Note: the PDK is modified. The flow below ran on ASAP7 with modified .lib files, in which the cells' delays, pin capacitances and power were randomly rescaled. The results are therefore not those of the original ASAP7. The other PDK files (.lef, .gds, wire RC) are unchanged.

$ cat src/rtl/timer.sv
// Game Boy timer (DIV/TIMA/TMA/TAC) and interrupt flag/enable registers on the CPU bus.
// Define TIMER_RELOAD_DELAY_EN to hold TIMA at 00 for one cycle before the TMA reload.
module timer (
    input  logic        clock,
    input  logic        resetn,
    input  logic [15:0] addr,
    input  logic [7:0]  indata,
    output logic [7:0]  outdata,
    input  logic        load,
    input  logic        store,
    input  logic [4:0]  irqin,
    input  logic        ack,
    input  logic [2:0]  ackidx,
    output logic [4:0]  irq
);

    localparam logic [15:0] ADDR_DIV  = 16'hff04;
    localparam logic [15:0] ADDR_TIMA = 16'hff05;
    localparam logic [15:0] ADDR_TMA  = 16'hff06;
    localparam logic [15:0] ADDR_TAC  = 16'hff07;
    localparam logic [15:0] ADDR_IF   = 16'hff0f;
    localparam logic [15:0] ADDR_IE   = 16'hffff;

    logic [15:0] div_q, div_d;
    logic [7:0]  tima_q, tima_d;
    logic [7:0]  tma_q, tma_d;
    logic [2:0]  tac_q, tac_d;
    logic [4:0]  if_q, if_d;
    logic [7:0]  ie_q, ie_d;
    logic [7:0]  out_q, out_d;
    logic        tin_q, tin_d;
`ifdef TIMER_RELOAD_DELAY_EN
    logic        pend_q, pend_d;
`endif

    logic        tap;
    logic        timer_in;
    logic        timer_fall;
    logic        reload;
    logic        wr_div, wr_tima, wr_tma, wr_tac, wr_if, wr_ie;
    logic [7:0]  rd_data;

    assign wr_div  = store && (addr == ADDR_DIV);
    assign wr_tima = store && (addr == ADDR_TIMA);
    assign wr_tma  = store && (addr == ADDR_TMA);
    assign wr_tac  = store && (addr == ADDR_TAC);
    assign wr_if   = store && (addr == ADDR_IF);
    assign wr_ie   = store && (addr == ADDR_IE);

    always_comb begin
        unique case (tac_q[1:0])
            2'b00:   tap = div_q[9];
            2'b01:   tap = div_q[3];
            2'b10:   tap = div_q[5];
            default: tap = div_q[7];
        endcase
    end

    // Gating the tap before edge detection is what makes DIV writes and
    // timer disables produce a spurious increment when the tap is high.
    assign timer_in   = tap & tac_q[2];
    assign timer_fall = tin_q & ~timer_in;

    always_comb begin
        unique case (addr)
            ADDR_DIV:  rd_data = div_q[15:8];
            ADDR_TIMA: rd_data = tima_q;
            ADDR_TMA:  rd_data = tma_q;
            ADDR_TAC:  rd_data = {5'b11111, tac_q};
            ADDR_IF:   rd_data = {3'b111, if_q};
            ADDR_IE:   rd_data = ie_q;
            default:   rd_data = 8'hff;
        endcase
    end

    // NOTE: every signal written here gets a default first, so no path leaves
    // a value unassigned and no latch is inferred.
    always_comb begin
        div_d  = wr_div ? 16'h0000 : div_q + 16'd1;
        tma_d  = wr_tma ? indata : tma_q;
        tac_d  = wr_tac ? indata[2:0] : tac_q;
        ie_d   = wr_ie ? indata : ie_q;
        out_d  = load ? rd_data : out_q;
        tin_d  = timer_in;
        tima_d = tima_q;
        reload = 1'b0;
`ifdef TIMER_RELOAD_DELAY_EN
        pend_d = 1'b0;
        if (pend_q) begin
            if (wr_tima) begin
                tima_d = indata;
            end else begin
                tima_d = tma_d;
                reload = 1'b1;
            end
        end else if (wr_tima) begin
            tima_d = indata;
        end else if (timer_fall) begin
            if (tima_q == 8'hff) begin
                tima_d = 8'h00;
                pend_d = 1'b1;
            end else begin
                tima_d = tima_q + 8'd1;
            end
        end
`else
        if (wr_tima) begin
            tima_d = indata;
        end else if (timer_fall) begin
            if (tima_q == 8'hff) begin
                tima_d = tma_q;
                reload = 1'b1;
            end else begin
                tima_d = tima_q + 8'd1;
            end
        end
`endif
        // Priority store < ack < set: later assignments override earlier ones.
        if_d = if_q;
        if (wr_if) begin
            if_d = indata[4:0];
        end
        if (ack && (ackidx <= 3'd4)) begin
            if_d[ackidx] = 1'b0;
        end
        if_d = if_d | irqin | {2'b00, reload, 2'b00};
    end

    // NOTE: state registers use non-blocking assignments so every register
    // samples the pre-edge values computed above.
    always_ff @(posedge clock or negedge resetn) begin
        if (!resetn) begin
            div_q  <= 16'h0000;
            tima_q <= 8'h00;
            tma_q  <= 8'h00;
            tac_q  <= 3'b000;
            if_q   <= 5'b00000;
            ie_q   <= 8'h00;
            out_q  <= 8'hff;
            tin_q  <= 1'b0;
`ifdef TIMER_RELOAD_DELAY_EN
            pend_q <= 1'b0;
`endif
        end else begin
            div_q  <= div_d;
            tima_q <= tima_d;
            tma_q  <= tma_d;
            tac_q  <= tac_d;
            if_q   <= if_d;
            ie_q   <= ie_d;
            out_q  <= out_d;
            tin_q  <= tin_d;
`ifdef TIMER_RELOAD_DELAY_EN
            pend_q <= pend_d;
`endif
        end
    end

    assign outdata = out_q;
    assign irq     = if_q & ie_q[4:0];

endmodule

$ cat config.mk
export PLATFORM = asap7
export DESIGN_NAME = timer
export DESIGN_NICKNAME = d
export VERILOG_FILES = /design/src/rtl/timer.sv
export SDC_FILE = /design/constraint.sdc
export NUM_CORES = 1
export LEC_CHECK = 0
export BC_NLDM_LIB_FILES = /design/modified/asap7sc7p5t_AO_RVT_FF_nldm_211120.lib /design/modified/asap7sc7p5t_INVBUF_RVT_FF_nldm_220122.lib /design/modified/asap7sc7p5t_OA_RVT_FF_nldm_211120.lib /design/modified/asap7sc7p5t_SIMPLE_RVT_FF_nldm_211120.lib /design/modified/asap7sc7p5t_SEQ_RVT_FF_nldm_220123.lib
export BUFFER_PORTS_ARGS = -buffer_cell BUFx4_ASAP7_75t_R
export CAP_MARGIN = 15
export CORE_UTILIZATION = 63
export CORNER = BC
export DETAILED_ROUTE_END_ITERATION = 8
export PLACE_DENSITY = 0.87
export RECOVER_POWER = 100
export SYNTH_ARGS = -nofsm -noshare
export SYNTH_HDL_FRONTEND = slang
export SYNTH_SLANG_ARGS = --single-unit
$ cat constraint.sdc
# times in ps, capacitances in fF
create_clock -name clock -period 305 [get_ports clock]
set_clock_uncertainty 15 [all_clocks]
set_input_delay 61 -clock clock [delete_from_list [all_inputs] [get_ports clock]]
set_output_delay 61 -clock clock [all_outputs]
set_load 1 [all_outputs]
$ cat asap7_excerpts/config.mk
# Some lines of asap7/config.mk
# A value set with ?= is a default, which the design's own settings replace.
export DONT_USE_CELLS          = *x1p*_ASAP7* *xp*_ASAP7*
export DONT_USE_CELLS          += SDF* ICG*
export MIN_ROUTING_LAYER       ?= M2
export MIN_CLK_ROUTING_LAYER   ?= M4
export MAX_ROUTING_LAYER       ?= M7
$ cat asap7_excerpts/tech.lef
# Some lines of asap7/lef/asap7_tech_1x_201209.lef
LAYER M1
  TYPE ROUTING ;
  DIRECTION VERTICAL ;
  PITCH 0.036 ;
  WIDTH 0.018 ;
END M1
LAYER M2
  TYPE ROUTING ;
  DIRECTION HORIZONTAL ;
  WIDTH 0.018 ;
  PITCH 0.045 0.036 ;
END M2
LAYER M3
  TYPE ROUTING ;
  DIRECTION VERTICAL ;
  PITCH 0.036 ;
  WIDTH 0.018 ;
END M3
LAYER M4
  TYPE ROUTING ;
  DIRECTION HORIZONTAL ;
  PITCH 0.048 ;
  WIDTH 0.024 ;
END M4
LAYER M5
  TYPE ROUTING ;
  DIRECTION VERTICAL ;
  PITCH 0.048 ;
  WIDTH 0.024 ;
END M5
LAYER M6
  TYPE ROUTING ;
  DIRECTION HORIZONTAL ;
  PITCH 0.064 ;
  WIDTH 0.032 ;
END M6
LAYER M7
  TYPE ROUTING ;
  DIRECTION VERTICAL ;
  PITCH 0.064 ;
  WIDTH 0.032 ;
  TYPE ROUTING ;
  DIRECTION VERTICAL ;
END M7
# Some lines of asap7/lef/asap7sc7p5t_28_R_1x_220121a.lef
SITE asap7sc7p5t
  CLASS CORE ;
  SIZE 0.054 BY 0.270 ;
END asap7sc7p5t
$ cat asap7_excerpts/setRC.tcl
# Some lines of asap7/setRC.tcl
# kohm/um and fF/um, for estimates until the routed wires are extracted.
set_layer_rc -layer M2 -resistance 4.62311E-02 -capacitance 1.84542E-01
set_layer_rc -layer M3 -resistance 3.63251E-02 -capacitance 1.53955E-01
set_layer_rc -layer M4 -resistance 2.03083E-02 -capacitance 1.89434E-01
set_layer_rc -layer M5 -resistance 1.93005E-02 -capacitance 1.71593E-01
set_layer_rc -layer M6 -resistance 1.18619E-02 -capacitance 1.76146E-01
set_layer_rc -layer M7 -resistance 1.25311E-02 -capacitance 1.47030E-01
set_wire_rc -signal -resistance 3.23151E-02 -capacitance 1.73323E-01
set_wire_rc -clock -resistance 5.13971E-02 -capacitance 1.44549E-01
$ cat asap7_excerpts/modified/cells.lib
/* modified .lib: these are not the original PDK's values */
/* Excerpt of the modified library that the flow read. Cells: for some kinds of gate, the type with
   the most total area after synthesis of run 1. It also covers part of the worst setup path after
   layout of run 1. Some of that path's arcs have their delay table, with only the index points near
   the path's slews and loads. Further tables are examples, with their first few index points only.
   Units and nominal conditions, the same in each file, are given once. Other cells, attributes and
   tables are omitted. */
/* /design/modified/asap7sc7p5t_AO_RVT_FF_nldm_211120.lib (modified) */
library (asap7sc7p5t_AO_RVT_FF_nldm_211120) {
  delay_model : table_lookup;
  capacitive_load_unit (1,ff);
  leakage_power_unit : "1pW";
  time_unit : "1ps";
  voltage_unit : "1V";
  nom_voltage : 0.77;
  lu_table_template (delay_template_7x7_x1) {
    variable_1 : input_net_transition;
    variable_2 : total_output_net_capacitance;
  }
  cell (AO21x1_ASAP7_75t_R) {
    area : 0.08748;
    leakage_power () {
      value : 132.864;
    }
    pin (Y) {
      direction : output;
      function : "(A1 * A2) + (B)";
      max_capacitance : 46.08;
      timing () {
        related_pin : "A2";
        timing_sense : positive_unate;
        timing_type : combinational;
        cell_rise (delay_template_7x7_x1) {
          index_1 ("40, 80, 160");
          index_2 ("0.72, 1.44, 2.88");
          values ( \
            "17.7106, 19.9046, 23.8573", \
            "21.1772, 23.4118, 27.3319", \
            "25.4559, 27.8627, 31.8971" \
          );
        }
      }
    }
    pin (A1) {
      direction : input;
      capacitance : 0.564207;
      rise_capacitance : 0.564207;
      fall_capacitance : 0.556553;
    }
    pin (A2) {
      direction : input;
      capacitance : 0.577097;
      rise_capacitance : 0.577097;
      fall_capacitance : 0.576941;
    }
    pin (B) {
      direction : input;
      capacitance : 0.577361;
      rise_capacitance : 0.570404;
      fall_capacitance : 0.577361;
    }
  }
}
/* /design/modified/asap7sc7p5t_INVBUF_RVT_FF_nldm_220122.lib (modified) */
library (asap7sc7p5t_INVBUF_RVT_FF_nldm_211120) {
  lu_table_template (delay_template_7x7_x1) {
    variable_1 : input_net_transition;
    variable_2 : total_output_net_capacitance;
  }
  cell (BUFx2_ASAP7_75t_R) {
    area : 0.0729;
    leakage_power () {
      value : 119.161;
    }
    pin (Y) {
      direction : output;
      function : "A";
      max_capacitance : 92.16;
    }
    pin (A) {
      direction : input;
      capacitance : 0.386618;
      rise_capacitance : 0.386618;
      fall_capacitance : 0.386393;
    }
  }
  cell (BUFx4_ASAP7_75t_R) {
    area : 0.10206;
    pin (Y) {
      direction : output;
      function : "A";
      max_capacitance : 184.32;
      timing () {
        related_pin : "A";
        timing_sense : positive_unate;
        timing_type : combinational;
        cell_rise (delay_template_7x7_x1) {
          index_1 ("5, 10");
          index_2 ("2.88, 5.76");
          values ( \
            "18.3006, 21.0213", \
            "19.8828, 22.6686" \
          );
        }
      }
    }
    pin (A) {
      direction : input;
      capacitance : 0.389917;
      rise_capacitance : 0.389917;
      fall_capacitance : 0.389598;
    }
  }
  cell (INVx1_ASAP7_75t_R) {
    area : 0.04374;
    leakage_power () {
      value : 94.9131;
    }
    pin (Y) {
      direction : output;
      function : "!A";
      max_capacitance : 46.08;
      timing () {
        related_pin : "A";
        timing_sense : negative_unate;
        timing_type : combinational;
        cell_rise (delay_template_7x7_x1) {
          index_1 ("5, 10, 20");
          index_2 ("0.72, 1.44");
          values ( \
            "4.63325, 6.39499", \
            "5.95176, 7.89517", \
            "7.81771, 10.3991" \
          );
        }
      }
    }
    pin (A) {
      direction : input;
      capacitance : 0.50595;
      rise_capacitance : 0.505922;
      fall_capacitance : 0.50595;
    }
  }
}
/* /design/modified/asap7sc7p5t_OA_RVT_FF_nldm_211120.lib (modified) */
library (asap7sc7p5t_OA_RVT_FF_nldm_211120) {
  lu_table_template (delay_template_7x7_x1) {
    variable_1 : input_net_transition;
    variable_2 : total_output_net_capacitance;
  }
  power_lut_template (power_template_7x7_x1) {
    variable_1 : input_transition_time;
    variable_2 : total_output_net_capacitance;
  }
  cell (OA22x2_ASAP7_75t_R) {
    area : 0.1458;
    leakage_power () {
      value : 231.417;
    }
    pin (Y) {
      direction : output;
      function : "(A1 * B1) + (A1 * B2) + (A2 * B1) + (A2 * B2)";
      max_capacitance : 92.16;
      timing () {
        related_pin : "A1";
        timing_sense : positive_unate;
        timing_type : combinational;
        cell_rise (delay_template_7x7_x1) {
          index_1 ("5, 10");
          index_2 ("1.44, 2.88");
          values ( \
            "12.7446, 14.6678", \
            "13.7578, 15.7024" \
          );
        }
      }
      internal_power () {
        related_pin : "B2";
        when : "(!A1 * A2 * !B1)";
        rise_power (power_template_7x7_x1) {
          index_1 ("5, 10");
          index_2 ("1.44, 2.88");
          values ( \
            "0.183257, 0.191301", \
            "0.178356, 0.186082" \
          );
        }
      }
    }
    pin (A1) {
      direction : input;
      capacitance : 0.494759;
      rise_capacitance : 0.488567;
      fall_capacitance : 0.494759;
    }
    pin (A2) {
      direction : input;
      capacitance : 0.526169;
      rise_capacitance : 0.525923;
      fall_capacitance : 0.526169;
    }
    pin (B1) {
      direction : input;
      capacitance : 0.456194;
      rise_capacitance : 0.456194;
      fall_capacitance : 0.455915;
    }
    pin (B2) {
      direction : input;
      capacitance : 0.500747;
      rise_capacitance : 0.500747;
      fall_capacitance : 0.495413;
    }
  }
}
/* /design/modified/asap7sc7p5t_SIMPLE_RVT_FF_nldm_211120.lib (modified) */
library (asap7sc7p5t_SIMPLE_RVT_FF_nldm_250407) {
  lu_table_template (delay_template_7x7) {
    variable_1 : input_net_transition;
    variable_2 : total_output_net_capacitance;
  }
  power_lut_template (power_template_7x7) {
    variable_1 : input_transition_time;
    variable_2 : total_output_net_capacitance;
  }
  cell (AND3x1_ASAP7_75t_R) {
    area : 0.08748;
    pin (Y) {
      direction : output;
      function : "(A * B * C)";
      max_capacitance : 46.08;
      timing () {
        related_pin : "A";
        timing_sense : positive_unate;
        timing_type : combinational;
        cell_rise (delay_template_7x7) {
          index_1 ("5, 10, 20, 40");
          index_2 ("5.76, 11.52, 23.04");
          values ( \
            "23.9349, 35.6783, 58.9407", \
            "24.9123, 36.6639, 59.9279", \
            "26.8812, 38.6443, 61.9053", \
            "29.7426, 41.5548, 64.8201" \
          );
        }
      }
    }
    pin (A) {
      direction : input;
      capacitance : 0.489991;
      rise_capacitance : 0.489316;
      fall_capacitance : 0.489991;
    }
    pin (B) {
      direction : input;
      capacitance : 0.459335;
      rise_capacitance : 0.459335;
      fall_capacitance : 0.450957;
    }
    pin (C) {
      direction : input;
      capacitance : 0.484063;
      rise_capacitance : 0.484063;
      fall_capacitance : 0.475108;
    }
  }
  cell (AND4x1_ASAP7_75t_R) {
    area : 0.10206;
    cell_leakage_power : 113.179;
    leakage_power () {
      value : 113.179;
    }
    pin (Y) {
      direction : output;
      function : "(A * B * C * D)";
      max_capacitance : 46.08;
      timing () {
        related_pin : "C";
        timing_sense : positive_unate;
        timing_type : combinational;
        cell_rise (delay_template_7x7) {
          index_1 ("20, 40, 80, 160");
          index_2 ("0.72, 1.44, 2.88");
          values ( \
            "18.0306, 20.2488, 23.9679", \
            "19.7235, 22.0129, 25.8151", \
            "22.4149, 24.7547, 28.6147", \
            "26.4716, 28.9302, 32.9157" \
          );
        }
      }
      timing () {
        related_pin : "D";
        timing_sense : positive_unate;
        timing_type : combinational;
        cell_rise (delay_template_7x7) {
          index_1 ("5, 10, 20, 40");
          index_2 ("0.72, 1.44, 2.88, 5.76, 11.52, 23.04, 46.08");
          values ( \
            "16.5863, 18.8094, 22.5378, 29.0021, 40.9609, 64.3069, 110.811", \
            "17.046, 19.2669, 22.9907, 29.4574, 41.4191, 64.7636, 111.257", \
            "17.8468, 20.0675, 23.7884, 30.258, 42.2175, 65.5659, 112.078", \
            "18.9526, 21.2283, 25.0104, 31.5449, 43.548, 66.8947, 113.397" \
          );
        }
      }
    }
    pin (A) {
      direction : input;
      capacitance : 0.493193;
      rise_capacitance : 0.492291;
      fall_capacitance : 0.493193;
    }
    pin (B) {
      direction : input;
      capacitance : 0.460394;
      rise_capacitance : 0.460394;
      fall_capacitance : 0.452487;
    }
    pin (C) {
      direction : input;
      capacitance : 0.459083;
      rise_capacitance : 0.459083;
      fall_capacitance : 0.450474;
    }
    pin (D) {
      direction : input;
      capacitance : 0.472542;
      rise_capacitance : 0.472542;
      fall_capacitance : 0.463386;
    }
  }
  cell (NAND2x1_ASAP7_75t_R) {
    area : 0.08748;
    cell_leakage_power : 105.883;
    leakage_power () {
      value : 105.883;
    }
    pin (Y) {
      direction : output;
      function : "(!A) + (!B)";
      max_capacitance : 46.08;
      timing () {
        related_pin : "A";
        timing_sense : negative_unate;
        timing_type : combinational;
        cell_rise (delay_template_7x7) {
          index_1 ("5, 10, 20");
          index_2 ("0.72, 1.44");
          values ( \
            "4.26522, 5.36646", \
            "5.16669, 6.27451", \
            "6.76187, 8.08" \
          );
        }
      }
      internal_power () {
        related_pin : "B";
        rise_power (power_template_7x7) {
          index_1 ("5, 10");
          index_2 ("0.72, 1.44");
          values ( \
            "0.398848, 0.436069", \
            "0.363773, 0.396066" \
          );
        }
      }
    }
    pin (A) {
      direction : input;
      capacitance : 0.722917;
      rise_capacitance : 0.722917;
      fall_capacitance : 0.700358;
    }
    pin (B) {
      direction : input;
      capacitance : 0.723969;
      rise_capacitance : 0.72289;
      fall_capacitance : 0.723969;
    }
  }
  cell (NOR2x1_ASAP7_75t_R) {
    area : 0.08748;
    cell_leakage_power : 94.9569;
    leakage_power () {
      value : 94.9569;
    }
    pin (Y) {
      direction : output;
      function : "(!A * !B)";
      max_capacitance : 46.08;
      timing () {
        related_pin : "A";
        timing_sense : negative_unate;
        timing_type : combinational;
        cell_rise (delay_template_7x7) {
          index_1 ("5, 10");
          index_2 ("0.72, 1.44, 2.88");
          values ( \
            "3.91273, 5.00209, 7.13275", \
            "4.61554, 5.73967, 7.88099" \
          );
        }
      }
    }
    pin (A) {
      direction : input;
      capacitance : 0.708136;
      rise_capacitance : 0.684288;
      fall_capacitance : 0.708136;
    }
    pin (B) {
      direction : input;
      capacitance : 0.717724;
      rise_capacitance : 0.717724;
      fall_capacitance : 0.71645;
    }
  }
  cell (OR3x1_ASAP7_75t_R) {
    area : 0.08748;
    cell_leakage_power : 144.885;
    leakage_power () {
      value : 144.885;
    }
    pin (Y) {
      direction : output;
      function : "(A) + (B) + (C)";
      max_capacitance : 46.08;
      timing () {
        related_pin : "A";
        timing_sense : positive_unate;
        timing_type : combinational;
        cell_rise (delay_template_7x7) {
          index_1 ("5, 10");
          index_2 ("0.72, 1.44");
          values ( \
            "7.88857, 9.53222", \
            "8.99984, 10.6456" \
          );
        }
      }
    }
    pin (A) {
      direction : input;
      capacitance : 0.588326;
      rise_capacitance : 0.588326;
      fall_capacitance : 0.58722;
    }
    pin (B) {
      direction : input;
      capacitance : 0.551868;
      rise_capacitance : 0.541314;
      fall_capacitance : 0.551868;
    }
    pin (C) {
      direction : input;
      capacitance : 0.581641;
      rise_capacitance : 0.569847;
      fall_capacitance : 0.581641;
    }
  }
  cell (TIEHIx1_ASAP7_75t_R) {
    area : 0.04374;
    cell_leakage_power : 1.35781;
    leakage_power () {
      value : 1.35781;
    }
    pin (H) {
      direction : output;
      function : "1";
    }
  }
  cell (XNOR2x2_ASAP7_75t_R) {
    area : 0.16038;
    cell_leakage_power : 276.313;
    leakage_power () {
      value : 276.313;
    }
    pin (Y) {
      direction : output;
      function : "(A * B) + (!A * !B)";
      max_capacitance : 92.16;
      timing () {
        related_pin : "A";
        timing_sense : non_unate;
        timing_type : combinational;
        cell_rise (delay_template_7x7) {
          index_1 ("5, 10");
          index_2 ("1.44, 2.88");
          values ( \
            "14.9294, 16.5619", \
            "15.7613, 17.3977" \
          );
        }
      }
    }
    pin (A) {
      direction : input;
      capacitance : 0.735923;
      rise_capacitance : 0.731564;
      fall_capacitance : 0.735923;
    }
    pin (B) {
      direction : input;
      capacitance : 0.689751;
      rise_capacitance : 0.689751;
      fall_capacitance : 0.624388;
    }
  }
}
/* /design/modified/asap7sc7p5t_SEQ_RVT_FF_nldm_220123.lib (modified) */
library (asap7sc7p5t_SEQ_RVT_FF_nldm_220123) {
  lu_table_template (delay_template_7x7) {
    variable_1 : input_net_transition;
    variable_2 : total_output_net_capacitance;
  }
  power_lut_template (passive_power_template_7x1) {
    variable_1 : input_transition_time;
  }
  cell (DFFASRHQNx1_ASAP7_75t_R) {
    area : 0.37908;
    leakage_power () {
      value : 392.782;
    }
    pin (QN) {
      direction : output;
      function : "IQN";
      max_capacitance : 46.08;
      timing () {
        related_pin : "CLK";
        timing_sense : non_unate;
        timing_type : rising_edge;
        cell_rise (delay_template_7x7) {
          index_1 ("5, 10, 20");
          index_2 ("0.72, 1.44");
          values ( \
            "27.7079, 30.3569", \
            "28.8443, 31.5007", \
            "30.8751, 33.5319" \
          );
        }
      }
    }
    pin (CLK) {
      direction : input;
      capacitance : 0.467931;
      rise_capacitance : 0.467931;
      fall_capacitance : 0.467751;
      internal_power () {
        when : "(!D * !RESETN * !SETN * !QN)";
        rise_power (passive_power_template_7x1) {
          index_1 ("5, 10");
          values ( \
            "0.411435, 0.405482" \
          );
        }
      }
    }
    pin (D) {
      direction : input;
      capacitance : 0.579789;
      rise_capacitance : 0.579789;
      fall_capacitance : 0.577075;
    }
    pin (RESETN) {
      direction : input;
      capacitance : 0.746705;
      rise_capacitance : 0.746705;
      fall_capacitance : 0.744282;
    }
    pin (SETN) {
      direction : input;
      capacitance : 1.08295;
      rise_capacitance : 1.08076;
      fall_capacitance : 1.08295;
    }
    ff (IQN,IQNN) {
      clear : "!SETN";
      clocked_on : "CLK";
      next_state : "!D";
      preset : "!RESETN";
    }
  }
}
(results with the modified .lib)
# Cells and area after synthesis of run 1, for the excerpt's cell types

Instances and area:

| library cell     | number | area (µm²) |
|---|---|---|
| DFFASRHQNx1      | 57     | 21.608 |
| NAND2x1          | 37     | 3.237 |
| OA22x2           | 20     | 2.916 |
| NOR2x1           | 25     | 2.187 |
| AO21x1           | 23     | 2.012 |
| BUFx2            | 23     | 1.677 |
| INVx1            | 35     | 1.531 |
| XNOR2x2          | 8      | 1.283 |
| OR3x1            | 13     | 1.137 |
| AND4x1           | 10     | 1.021 |
| AND3x1           | 6      | 0.525 |
| TIEHIx1          | 1      | 0.044 |
| other types (21) | 96     | 11.125 |
| total            | 354    | 50.301 |

# Cell delays on the worst setup path of the routed design of run 1

Extracted parasitics: loads include the wires, and delays are computed at the effective capacitance, not at the whole load.

Kind: input port to flip-flop
Arrival at the input port: 61.0 ps

Arc by arc:

| library cell | pins    | edges        | wire delay to the input (ps) | input transition (ps) | fanout | load capacitance (fF) | cell delay (ps) | output arrival (ps) |
|---|---|---|---|---|---|---|---|---|
| BUFx4        | A to Y  | rise to rise | 0.0                          | 0.1                   | 1      | 0.53                  | 14.6            | 75.6 |
| AND4x1       | D to Y  | rise to rise | 0.0                          | 6.5                   | 3      | 2.41                  | 21.4            | 97.0 |
| AND3x1       | A to Y  | rise to rise | 0.2                          | 15.9                  | 11     | 8.64                  | 31.3            | 128.5 |
| AND4x1       | C to Y  | rise to rise | 1.1                          | 44.3                  | 2      | 1.08                  | 21.1            | 150.8 |
| AND4x1       | D to Y  | rise to rise | 0.1                          | 10.0                  | 16     | 12.17                 | 41.9            | 192.8 |
| AO21x1       | A2 to Y | rise to rise | 1.7                          | 62.0                  | 1      | 0.74                  | 19.7            | 214.2 |

Arrival: 214.2 ps
Required time: 320.1 ps
Setup slack: 105.9 ps

(results with the modified .lib)
==> results of run 1 <==
## state kept, by name, indices dropped and copies added (netlist names)
signal / count
ie_q: 8
div_q: 16
if_q: 5
tima_q: 8
tma_q: 8
outdata: 8
tac_q: 3
tin_q: 1
## synthesized netlist by cell type (7+ instances only)
master        n  area (um^2)
AND2x2        7        0.612
AND4x1       10         1.02
AO21x1       23         2.01
BUFx2        23         1.68
DFFASRHQNx1  57         21.6
INVx1        35         1.53
NAND2x1      37         3.24
NOR2x1       25         2.19
OA211x2      18         2.10
OA21x2       16         1.63
OA22x2       20         2.92
OAI21x1       9         1.05
OR3x1        13         1.14
XNOR2x2       8         1.28
## worst reg2reg max path, stage by stage, from the launching register on
cell and delay, ps:
DFFASRHQNx1 47, OR4x1 29, OR3x1 24, OR3x1 25
NOR2x1 10, AO221x1 19, AO32x1 16
## per-layer routing
metal  up-vias  GRT usage, %  routed length (um)
M7           -             0                   0
M6           0             0                   0
M5           0          4.18                  48
M4          44          2.82                 108
M3         285          21.5                 512
M2        2001          24.1                 355
M1        1361             -                   -
## cells by family (layout without fill, tap and decap cells)
| family | count (synthesis) | after routing |
|---|---|---|
| xor gates and xnor gates | 9 | 9 |
| AOI/OAI and AO/OA | 103 | 103 |
| DFF | 57 | 57 |
| buffers and inverters | 62 | 100 |
| other | 1 | 57 |
| and+or+nand+nor | 122 | 122 |
## power by group
group / internal, mW / switching [mW] / leakage [nW]
registers: 0.327 / 0.0306 / 14.6
clock network: 0.108 / 0.109 / 2.17
logic: 0.125 / 0.0659 / 46.7
total: 0.561 / 0.205 / 63.5
## through the flow
step | instances | util, % | total power [mW] | cell area (um^2)
after detailed placement | 496 | 75.2 | 0.555 | 57.5
final | 512 | 77.3 | 0.766 | 59.2
after global placement | 496 | 75.2 | 0.552 | 57.5
after floorplan | 410 | - | 0.529 | 52.8
after CTS | 512 | 77.4 | 0.763 | 59.2
after global routing | 512 | 77.3 | 0.783 | 59.2
## worst max-delay path by stage
stage	slack [ps]	cells past startpoint	from	to
2_1_floorplan	91	7	addr[11]	tima_q[6]$_DFFE_PN0P_
3_3_place_gp	69	6	addr[11]	tma_q[6]$_DFFE_PN0P_
3_5_place_dp	67	6	addr[11]	tma_q[7]$_DFFE_PN0P_
4_1_cts	109	6	addr[11]	tma_q[3]$_DFFE_PN0P_
5_1_grt	104	7	addr[11]	tima_q[6]$_DFFE_PN0P_
6_report	106	6	addr[11]	tma_q[3]$_DFFE_PN0P_
## final cells by class
type	count	share of cell area, %
clock buffers	10	1.50
clock inverters	6	1.33
inverters	35	2.59
multi-input cells	234	42.3
flip-flops and latches	57	36.5
well taps	64	3.15
tie cells	57	4.21
repair buffers	49	8.40
==> results.py, run 1 <==
metrics = {
    "critical_path": {
        "required_ps": 320,
        "crit_family": "simple AND/OR/NAND/NOR gates",
        "r2r_end": "tima_q[6]$_DFFE_PN0P_",
        "cp_cell_sequence": "BUFx4, AND4x1, AND3x1, AND4x1, AND4x1, AO21x1",
        "path_buf_inv": 1,
        "critPathArrivalTime_ps": 214,
        "rr_startpoint": "tima_q[0]$_DFFE_PN0P_",
        "critPathKind": "in -> reg",
        "crit_path_max_fanout": 16,
        "end_kind": "register",
        "max_stage_delay_ps": 42,
        "startpoint_type": "input pin",
        "cpMostUsedCell": "AND4x1",
        "r2r_setup_slack_ps": 108,
        "slowest_stage": "AND4x1",
        "reg2reg_depth": 6,
    },
    "final_layout": {
        "num_antenna_cells": 0,
        "drive_above_1_share_pct": 32.6,
        "area_growth_pct": 17.7,
        "nNetsFinal": 480,
        "multi_input_area_um2": 25.0,
        "layout_common_cells": "57 x DFFASRHQNx1, 57 x TIEHIx1, 48 x BUFx4",
        "nFillCells": 411,
        "regArea_um2": 21.6,
    },
    "cts": {
        "cts-root-buf": "BUFx2",
        "hold_buffers": 0,
        "cts_buffers": 9,
        "htree_levels": 3,
        "cts.clk_slew.worst_paths_ps": 25,
        "post_cts_resized": 0,
        "clock_sinks": 57,
        "postCtsSetupRepairBufs": 0,
        "insertion_delay_ps": 43,
        "cts_tree": "done",
        "clk_path_buf_depth": 2,
    },
    "logic_synthesis": {
        "ys_ff_latch": 57,
        "ys.flop_type": "DFFASRHQNx1",
        "seq_area_frac_synth_pct": 43.0,
        "synthDistinctLibCells": 33,
        "syn_inst": 354,
        "yosys.area_share.simple_pct": 22.7,
        "synth_compound_area_share_pct": 24.2,
        "synth-xor-area-share_pct": 2.87,
        "synthArstFlopShare_pct": 100,
        "synth_adder_area_share_pct": 0,
        "synthesis.area_um2": 50.3,
        "synth.avg_cell_area_um2": 0.142,
        "synth_comb_area_leader": "compound AO/OA/AOI/OAI gates",
        "yosysWarnings": 1,
    },
    "floorplan": {
        "dieHeight_um": 10.9,
        "core_area_um2": 76.5,
        "dieArea_um2": 120,
        "start_util_pct": 65.7,
        "pin_count": 50,
        "dieWidth_um": 10.9,
        "floorplan.rows": 32,
    },
    "hold_path": {
        "whs_path_depth": 1,
        "min_path_type": "reg -> reg",
        "worstHoldStart": "outdata[1]$_DFFE_PN1P_",
        "min_to": "outdata[1]$_DFFE_PN1P_",
    },
    "routing": {
        "firstDrtPassIters": 4,
        "drt-initial-drc-count": 134,
        "drc": 0,
        "vias_per_cell": 7.21,
        "postRouteWirelength_mm": 1.03,
        "ant_nets": 0,
        "wl_per_cell_um": 2.00,
        "via_count": 3691,
    },
    "timing": {
        "timing.final.ws_setup_ps": 106,
        "slew_violations": 0,
        "worstMarginPinSlew_ps": 197,
        "min_period_ps": 199,
        "timing.final.crit_share_pct": 65.3,
        "rsz0062_at_grt": "false",
        "max_freq_mhz": 5020,
        "setup_viol": 0,
        "slew_headroom_pct": 38.5,
        "hold_violations": 0,
        "tns_ps": 0,
        "whs_ps": 14.4,
    },
    "placed_design": {
        "io_buffers": 49,
        "gp_congestion": 0.548,
        "detailedPlace.worstSlack_ps": 66.7,
        "dp_hpwl_um": 780,
    },
    "global_route": {
        "grt_pass1_wl_mm": 1.66,
        "grt_max_degree": 58,
        "grt_pass1_vias": 3458,
        "grt-ovfl-total": 0,
        "grt_usage_pct": 10.7,
    },
    "job": {
        "maxCapViolations": 0,
    },
    "power": {
        "ir_worst_vdd_v": 0.00380,
        "p_leak_nw": 63.5,
        "p_per_area_nw_per_um2": 12900,
    },
    "run_status": {
        "status": "finished clean",
    },
}
Note: power is estimated with default switching activity, not from simulation.
==> run 2, diff against run 1 <==
--- a/config.mk
+++ b/config.mk
@@ -5,13 +5,14 @@
 export SDC_FILE = /design/constraint.sdc
 export NUM_CORES = 1
 export LEC_CHECK = 0
+export ABC_AREA = 1
 export BC_NLDM_LIB_FILES = /design/modified/asap7sc7p5t_AO_RVT_FF_nldm_211120.lib /design/modified/asap7sc7p5t_INVBUF_RVT_FF_nldm_220122.lib /design/modified/asap7sc7p5t_OA_RVT_FF_nldm_211120.lib /design/modified/asap7sc7p5t_SIMPLE_RVT_FF_nldm_211120.lib /design/modified/asap7sc7p5t_SEQ_RVT_FF_nldm_220123.lib
 export BUFFER_PORTS_ARGS = -buffer_cell BUFx4_ASAP7_75t_R
 export CAP_MARGIN = 15
-export CORE_UTILIZATION = 63
+export CORE_UTILIZATION = 54
 export CORNER = BC
 export DETAILED_ROUTE_END_ITERATION = 8
-export PLACE_DENSITY = 0.87
+export PLACE_DENSITY = 0.79
 export RECOVER_POWER = 100
 export SYNTH_ARGS = -nofsm -noshare
 export SYNTH_HDL_FRONTEND = slang
==> constraint.sdc (replaced) <==
# times in ps, capacitances in fF
create_clock -name clock -period 160 [get_ports clock]
set_clock_uncertainty 15 [all_clocks]
set_input_delay 32 -clock clock [delete_from_list [all_inputs] [get_ports clock]]
set_output_delay 32 -clock clock [all_outputs]
set_load 1 [all_outputs]
(results with the modified .lib)
==> run 2 against run 1 <==
  * Setup slack lost 96 ps
  * Synthesized cell count grew 42%
  * Worst hold slack lost 12 ps
  * Highest routed layer unchanged
  * First-iteration DRC count shrank 41%
  * Power grew 57%
  * Via count grew 15%
  * Clock power grew 120%
  * Combinational power grew 4%
  * Global-route usage shrank 1.7 points
  * Largest cell class unchanged
  * Die area grew 36%
  * Utilization shrank 11 points
  * Critical endpoint is now irq[3]
==> results.py, run 2 <==
metrics = {
    "run_status": {
        "status": "finished clean",
    },
    "floorplan": {
        "start_util_pct": 55.3,
        "floorplan.rows": 39,
        "dieWidth_um": 12.7,
        "dieHeight_um": 12.7,
        "pin_count": 50,
        "core_area_um2": 113,
        "dieArea_um2": 162,
    },
    "final_layout": {
        "finalNonFillerCells": 727,
        "largest_register_ffs": 16,
        "top_register": "div_q",
        "final_common_cell": "NAND2x1",
        "drive_above_1_share_pct": 18.5,
        "nFillCells": 648,
        "fin_area_um2": 74.5,
        "fin_util_pct": 66.2,
        "num_antenna_cells": 0,
        "regArea_um2": 21.6,
        "area_growth_pct": 19.6,
        "nNetsFinal": 682,
        "layout_common_cells": "135 x NAND2x1, 110 x NOR2x1, 83 x INVx1",
        "multi_input_area_um2": 35.2,
    },
    "placed_design": {
        "io_buffers": 49,
        "detailedPlace.worstSlack_ps": 6.87,
        "placedCellCount": 689,
        "gp_congestion": 0.578,
        "dp_hpwl_um": 922,
        "place_area_um2": 71.9,
    },
    "critical_path": {
        "critPathKind": "reg -> out",
        "end_kind": "output pin",
        "crit_path_max_fanout": 3,
        "startpoint_type": "register",
        "required_ps": 113,
        "critPathArrivalTime_ps": 104,
    },
    "logic_synthesis": {
        "synth_most_common_cell": "NAND2x1",
        "synth_commonest_cells": "132 x NAND2x1, 108 x NOR2x1, 81 x INVx1",
        "synth.avg_cell_area_um2": 0.124,
        "synthesis.area_um2": 62.3,
        "synth_area_leaders": "DFFASRHQNx1 35%, NAND2x1 19%, NOR2x1 15%",
        "synthDistinctLibCells": 25,
        "seq_area_frac_synth_pct": 34.7,
        "syn_inst": 501,
        "synthArstFlopShare_pct": 100,
        "ys_ff_latch": 57,
        "yosysWarnings": 1,
        "synth_top_cell_area_share_pct": 34.7,
        "ys.flop_type": "DFFASRHQNx1",
        "synth_top_area_cell": "DFFASRHQNx1",
    },
    "hold_path": {
        "min_path_type": "in -> reg",
    },
    "timing": {
        "timing.final.crit_share_pct": 94.1,
        "timing.final.ws_setup_ps": 9.50,
        "rsz0062_at_grt": "false",
        "max_freq_mhz": 6640,
        "tns_ps": 0,
        "whs_ps": 2.67,
        "min_period_ps": 150,
        "slew_headroom_pct": 63.9,
        "setup_viol": 0,
        "slew_violations": 0,
        "worstMarginPinSlew_ps": 115,
        "hold_violations": 0,
    },
    "routing": {
        "drt-initial-drc-count": 79,
        "postRouteWirelength_mm": 1.13,
        "ant_nets": 0,
        "via_count": 4235,
        "vias_per_cell": 5.83,
        "wl_per_cell_um": 1.55,
        "drc": 0,
        "firstDrtPassIters": 6,
    },
    "cts": {
        "insertion_delay_ps": 44,
        "clk_path_buf_depth": 2,
        "cts.clk_slew.worst_paths_ps": 14,
        "cts_tree": "done",
        "clock_sinks": 57,
        "postCtsSetupRepairBufs": 0,
        "post_cts_resized": 0,
        "htree_levels": 3,
        "cts_buffers": 9,
        "cts-root-buf": "BUFx4",
    },
    "power": {
        "ir_worst_vdd_v": 0.0103,
        "totalPowerFinal_mw": 1.21,
        "p_per_area_nw_per_um2": 16200,
        "p_leak_nw": 74.4,
    },
    "global_route": {
        "grt_max_degree": 35,
        "grt_usage_pct": 8.98,
        "grt_pass1_wl_mm": 1.92,
        "grt_pass1_vias": 4182,
        "grt-ovfl-total": 0,
    },
    "job": {
        "maxCapViolations": 0,
    },
}
-- run 2: final timing paths --
check                                        from                endpoint  slack [ps]  depth (start not counted)
max                           ie_q[3]$_DFFE_PN0P_                  irq[3]          10                          2
min                                       addr[1]  outdata[5]$_DFFE_PN1P_           3                          7
max reg2reg                  tac_q[1]$_DFFE_PN0P_   tima_q[4]$_DFFE_PN0P_          11                          9
min reg2reg                outdata[2]$_DFFE_PN1P_  outdata[2]$_DFFE_PN1P_          15                          3
max in group asynchronous                  resetn     ie_q[2]$_DFFE_PN0P_          54                          3
min in group asynchronous                  resetn     ie_q[0]$_DFFE_PN0P_          10                          2
-- run 2: layout make-up --
type	instances	share of cell area [%]
Inverter	84	4.97
Timing Repair Buffer	85	10.3
Sequential cell	57	29.0
Tie cell	57	3.34
Clock inverter	4	0.391
Clock buffer	11	1.70
Tap cell	78	3.05
Multi-Input combinational cell	351	47.2
-- run 2: cell families after synthesis --
family	after synthesis	share of synthesized area, %
flops	57	34.7
other cells	1	0.0702
xor+xnor	7	1.80
simple gates	311	49.1
compound gates	33	6.01
buf+inv	92	8.31
-- run 2: critical path: stages, from the launching register on --
cell and delay [ps]:
DFFASRHQNx1 36, NOR2x1 6, BUFx4 18
-- run 2: routing by layer --
metal	wire length (um)	GRT usage (%)	vias to the layer above
M7	0	0	-
M2	399	19.5	2242
M4	82	1.56	56
M1	-	-	1739
M3	595	19.2	198
M6	0	0	0
M5	51	3.50	0
-- run 2: where the power goes --
part           total (mW)  internal, mW  switching (mW)  leakage (nW)
registers           0.520         0.507          0.0137          13.6
clock network       0.488         0.307           0.181          1.95
logic               0.198         0.116          0.0812          58.8
-- run 2: repair_timing --
| action | in CTS | in global routing |
|---|---|---|
| hold endpoints to repair | 68 | 1 |
| setup endpoints to repair | 0 | 0 |
| hold buffers | 22 | 1 |
==> run 3, diff against run 2 <==
--- a/config.mk
+++ b/config.mk
@@ -12,8 +12,9 @@
 export CORE_UTILIZATION = 54
 export CORNER = BC
 export DETAILED_ROUTE_END_ITERATION = 8
-export PLACE_DENSITY = 0.79
+export PLACE_DENSITY = 0.78
 export RECOVER_POWER = 100
+export SLEW_MARGIN = 10
 export SYNTH_ARGS = -nofsm -noshare
 export SYNTH_HDL_FRONTEND = slang
 export SYNTH_SLANG_ARGS = --single-unit
(results with the modified .lib)
==> run 3 against run 2 <==
  * Critical path type unchanged
  * Via count rose by 1.4%
  * First-iteration DRC count fell by 34%
  * Non-clock buffer count rose by 5
  * Global-route usage barely moved
  * Flip-flop and latch count did not move
  * Largest cell class unchanged
  * Largest power group is now clock
  * Clock power rose by 16%
  * Final cell count rose by 0.83%
  * Utilization rose by 0.62 points
  * Register-to-register slack barely moved
  * Worst hold slack barely moved
  * Setup slack got worse by 1.8 ps
  * Highest routed layer unchanged
==> results.py, run 3 (synthesis results as in run 2) <==
metrics = {
    "final_layout": {
        "area_growth_pct": 20.8,
        "largest_register_ffs": 16,
        "drive_above_1_share_pct": 18.9,
        "final_common_cell": "NAND2x1",
        "nFillCells": 626,
        "fin_area_um2": 75.2,
        "num_antenna_cells": 0,
        "layout_common_cells": "135 x NAND2x1, 111 x NOR2x1, 84 x INVx1",
        "top_register": "div_q",
        "nNetsFinal": 687,
    },
    "global_route": {
        "grt_pass1_vias": 4225,
        "grt_max_degree": 22,
        "grt_usage_pct": 9.02,
        "grt-ovfl-total": 0,
        "grtUsagem2_pct": 18.7,
        "use_m4_pct": 2.15,
        "grt_pass1_wl_mm": 1.89,
        "grt_util_m3_pct": 19.4,
        "grt.busiest_layer": "M3",
    },
    "floorplan": {
        "dieArea_um2": 162,
        "dieWidth_um": 12.7,
        "core_area_um2": 113,
        "floorplan.rows": 39,
        "pin_count": 50,
        "dieHeight_um": 12.7,
        "start_util_pct": 55.3,
    },
    "placed_design": {
        "place_area_um2": 72.0,
        "gp_congestion": 0.579,
        "io_buffers": 49,
        "dp_hpwl_um": 930,
    },
    "timing": {
        "tns_ps": 0,
        "slew_violations": 0,
        "worstMarginPinSlew_ps": 66.2,
        "slew_headroom_pct": 79.3,
        "hold_violations": 0,
        "whs_ps": 2.68,
        "setup_viol": 0,
        "rsz0062_at_grt": "false",
        "timing.final.crit_share_pct": 95.2,
        "max_freq_mhz": 6570,
        "min_period_ps": 152,
    },
    "routing": {
        "ant_nets": 0,
        "vias_per_cell": 5.86,
        "drt-initial-drc-count": 52,
        "firstDrtPassIters": 3,
        "drc": 0,
        "postRouteWirelength_mm": 1.15,
        "wl_per_cell_um": 1.56,
        "via_count": 4296,
    },
    "cts": {
        "htree_levels": 3,
        "cts-root-buf": "BUFx4",
        "cts_buffers": 9,
        "insertion_delay_ps": 44,
        "postCtsSetupRepairBufs": 0,
        "clock_sinks": 57,
        "cts.clk_slew.worst_paths_ps": 16,
        "clk_path_buf_depth": 2,
        "cts_tree": "done",
    },
    "critical_path": {
        "critPathArrivalTime_ps": 105,
        "rr_startpoint": "tac_q[1]$_DFFE_PN0P_",
        "end_kind": "output pin",
        "startpoint_type": "register",
        "critPathKind": "reg -> out",
        "startpoint": "ie_q[3]$_DFFE_PN0P_",
        "crit_path_max_fanout": 3,
        "required_ps": 113,
    },
    "job": {
        "maxCapViolations": 0,
    },
    "run_status": {
        "status": "finished clean",
    },
    "power": {
        "p_per_area_nw_per_um2": 17100,
        "p_leak_nw": 75.2,
        "ir_worst_vdd_v": 0.00943,
        "totalPowerFinal_mw": 1.29,
    },
    "hold_path": {
        "worstHoldStart": "ackidx[2]",
        "min_path_type": "in -> reg",
    },
}
run 3: cell count changes in the layout (fill, tap and decap cells not counted):
cell | before | now
INVx1 | 83 | 84
INVx4 | 0 | 2
BUFx6f | 0 | 2
BUFx12 | 1 | 2
NOR2x1 | 110 | 111
BUFx3 | 8 | 5
INVx5 | 0 | 2
BUFx2 | 29 | 35
INVx3 | 5 | 0
NOR2x2 | 3 | 2
run 3: final cells by class:
class	instances	area (um^2)	area share [%]
Clock inverter	4	0.379	0.504
Multi-Input combinational cell	351	35.1	46.7
Tap cell	78	2.27	3.02
Timing Repair Buffer	90	8.18	10.9
Clock buffer	12	1.50	2.00
Tie cell	57	2.49	3.31
Sequential cell	57	21.6	28.7
Inverter	84	3.67	4.88
run 3: per-stage QoR:
| stage | worst slack, ps | cells | util (%) |
|---|---|---|---|
| 6_report | 7.70 | 733 | 66.8 |
| 5_1_grt | 2.77 | 733 | 66.8 |
| 4_1_cts | 6.24 | 731 | 67.3 |
| 3_5_place_dp | 4.04 | 689 | 63.9 |
| 3_3_place_gp | 6.48 | 689 | 63.9 |
| 2_1_floorplan | 22.1 | 557 | - |
run 3: what timing repair did:
item,CTS,global route
hold endpoints to repair,58,4
gates resized for setup,0,0
endpoints found under the setup margin,0,0
hold buffers,26,2
run 3: worst max-delay path, stage by stage (launching register included):
cell and delay, ps:
DFFASRHQNx1 37, NOR2x1 6, BUFx4 18
run 3: routing by layer:
layer  up-vias  wire length (um)
M5           0                61
M3         180               610
M1        1750                 -
M4          65                71
M7           -                 0
M6           0                 0
M2        2301               402
run 3: path summary, 6_finish.rpt:
kind | endpoint | slack, ps | depth (start not counted)
worst max register to register | tima_q[4]$_DFFE_PN0P_ | 12 | 9
max in group asynchronous | tima_q[3]$_DFFE_PN0P_ | 69 | 4
worst max-delay path | irq[3] | 8 | 2
min in group asynchronous | outdata[4]$_DFFE_PN1P_ | 5 | 3
worst min register to register | outdata[0]$_DFFE_PN1P_ | 16 | 3
worst min-delay path | if_q[4]$_DFF_PN0_ | 3 | 3
run 3: power by group:
part	internal (mW)	total [mW]	switching, mW
logic	0.119	0.200	0.0812
clock network	0.375	0.567	0.192
registers	0.506	0.519	0.0135
total	1.00	1.29	0.287
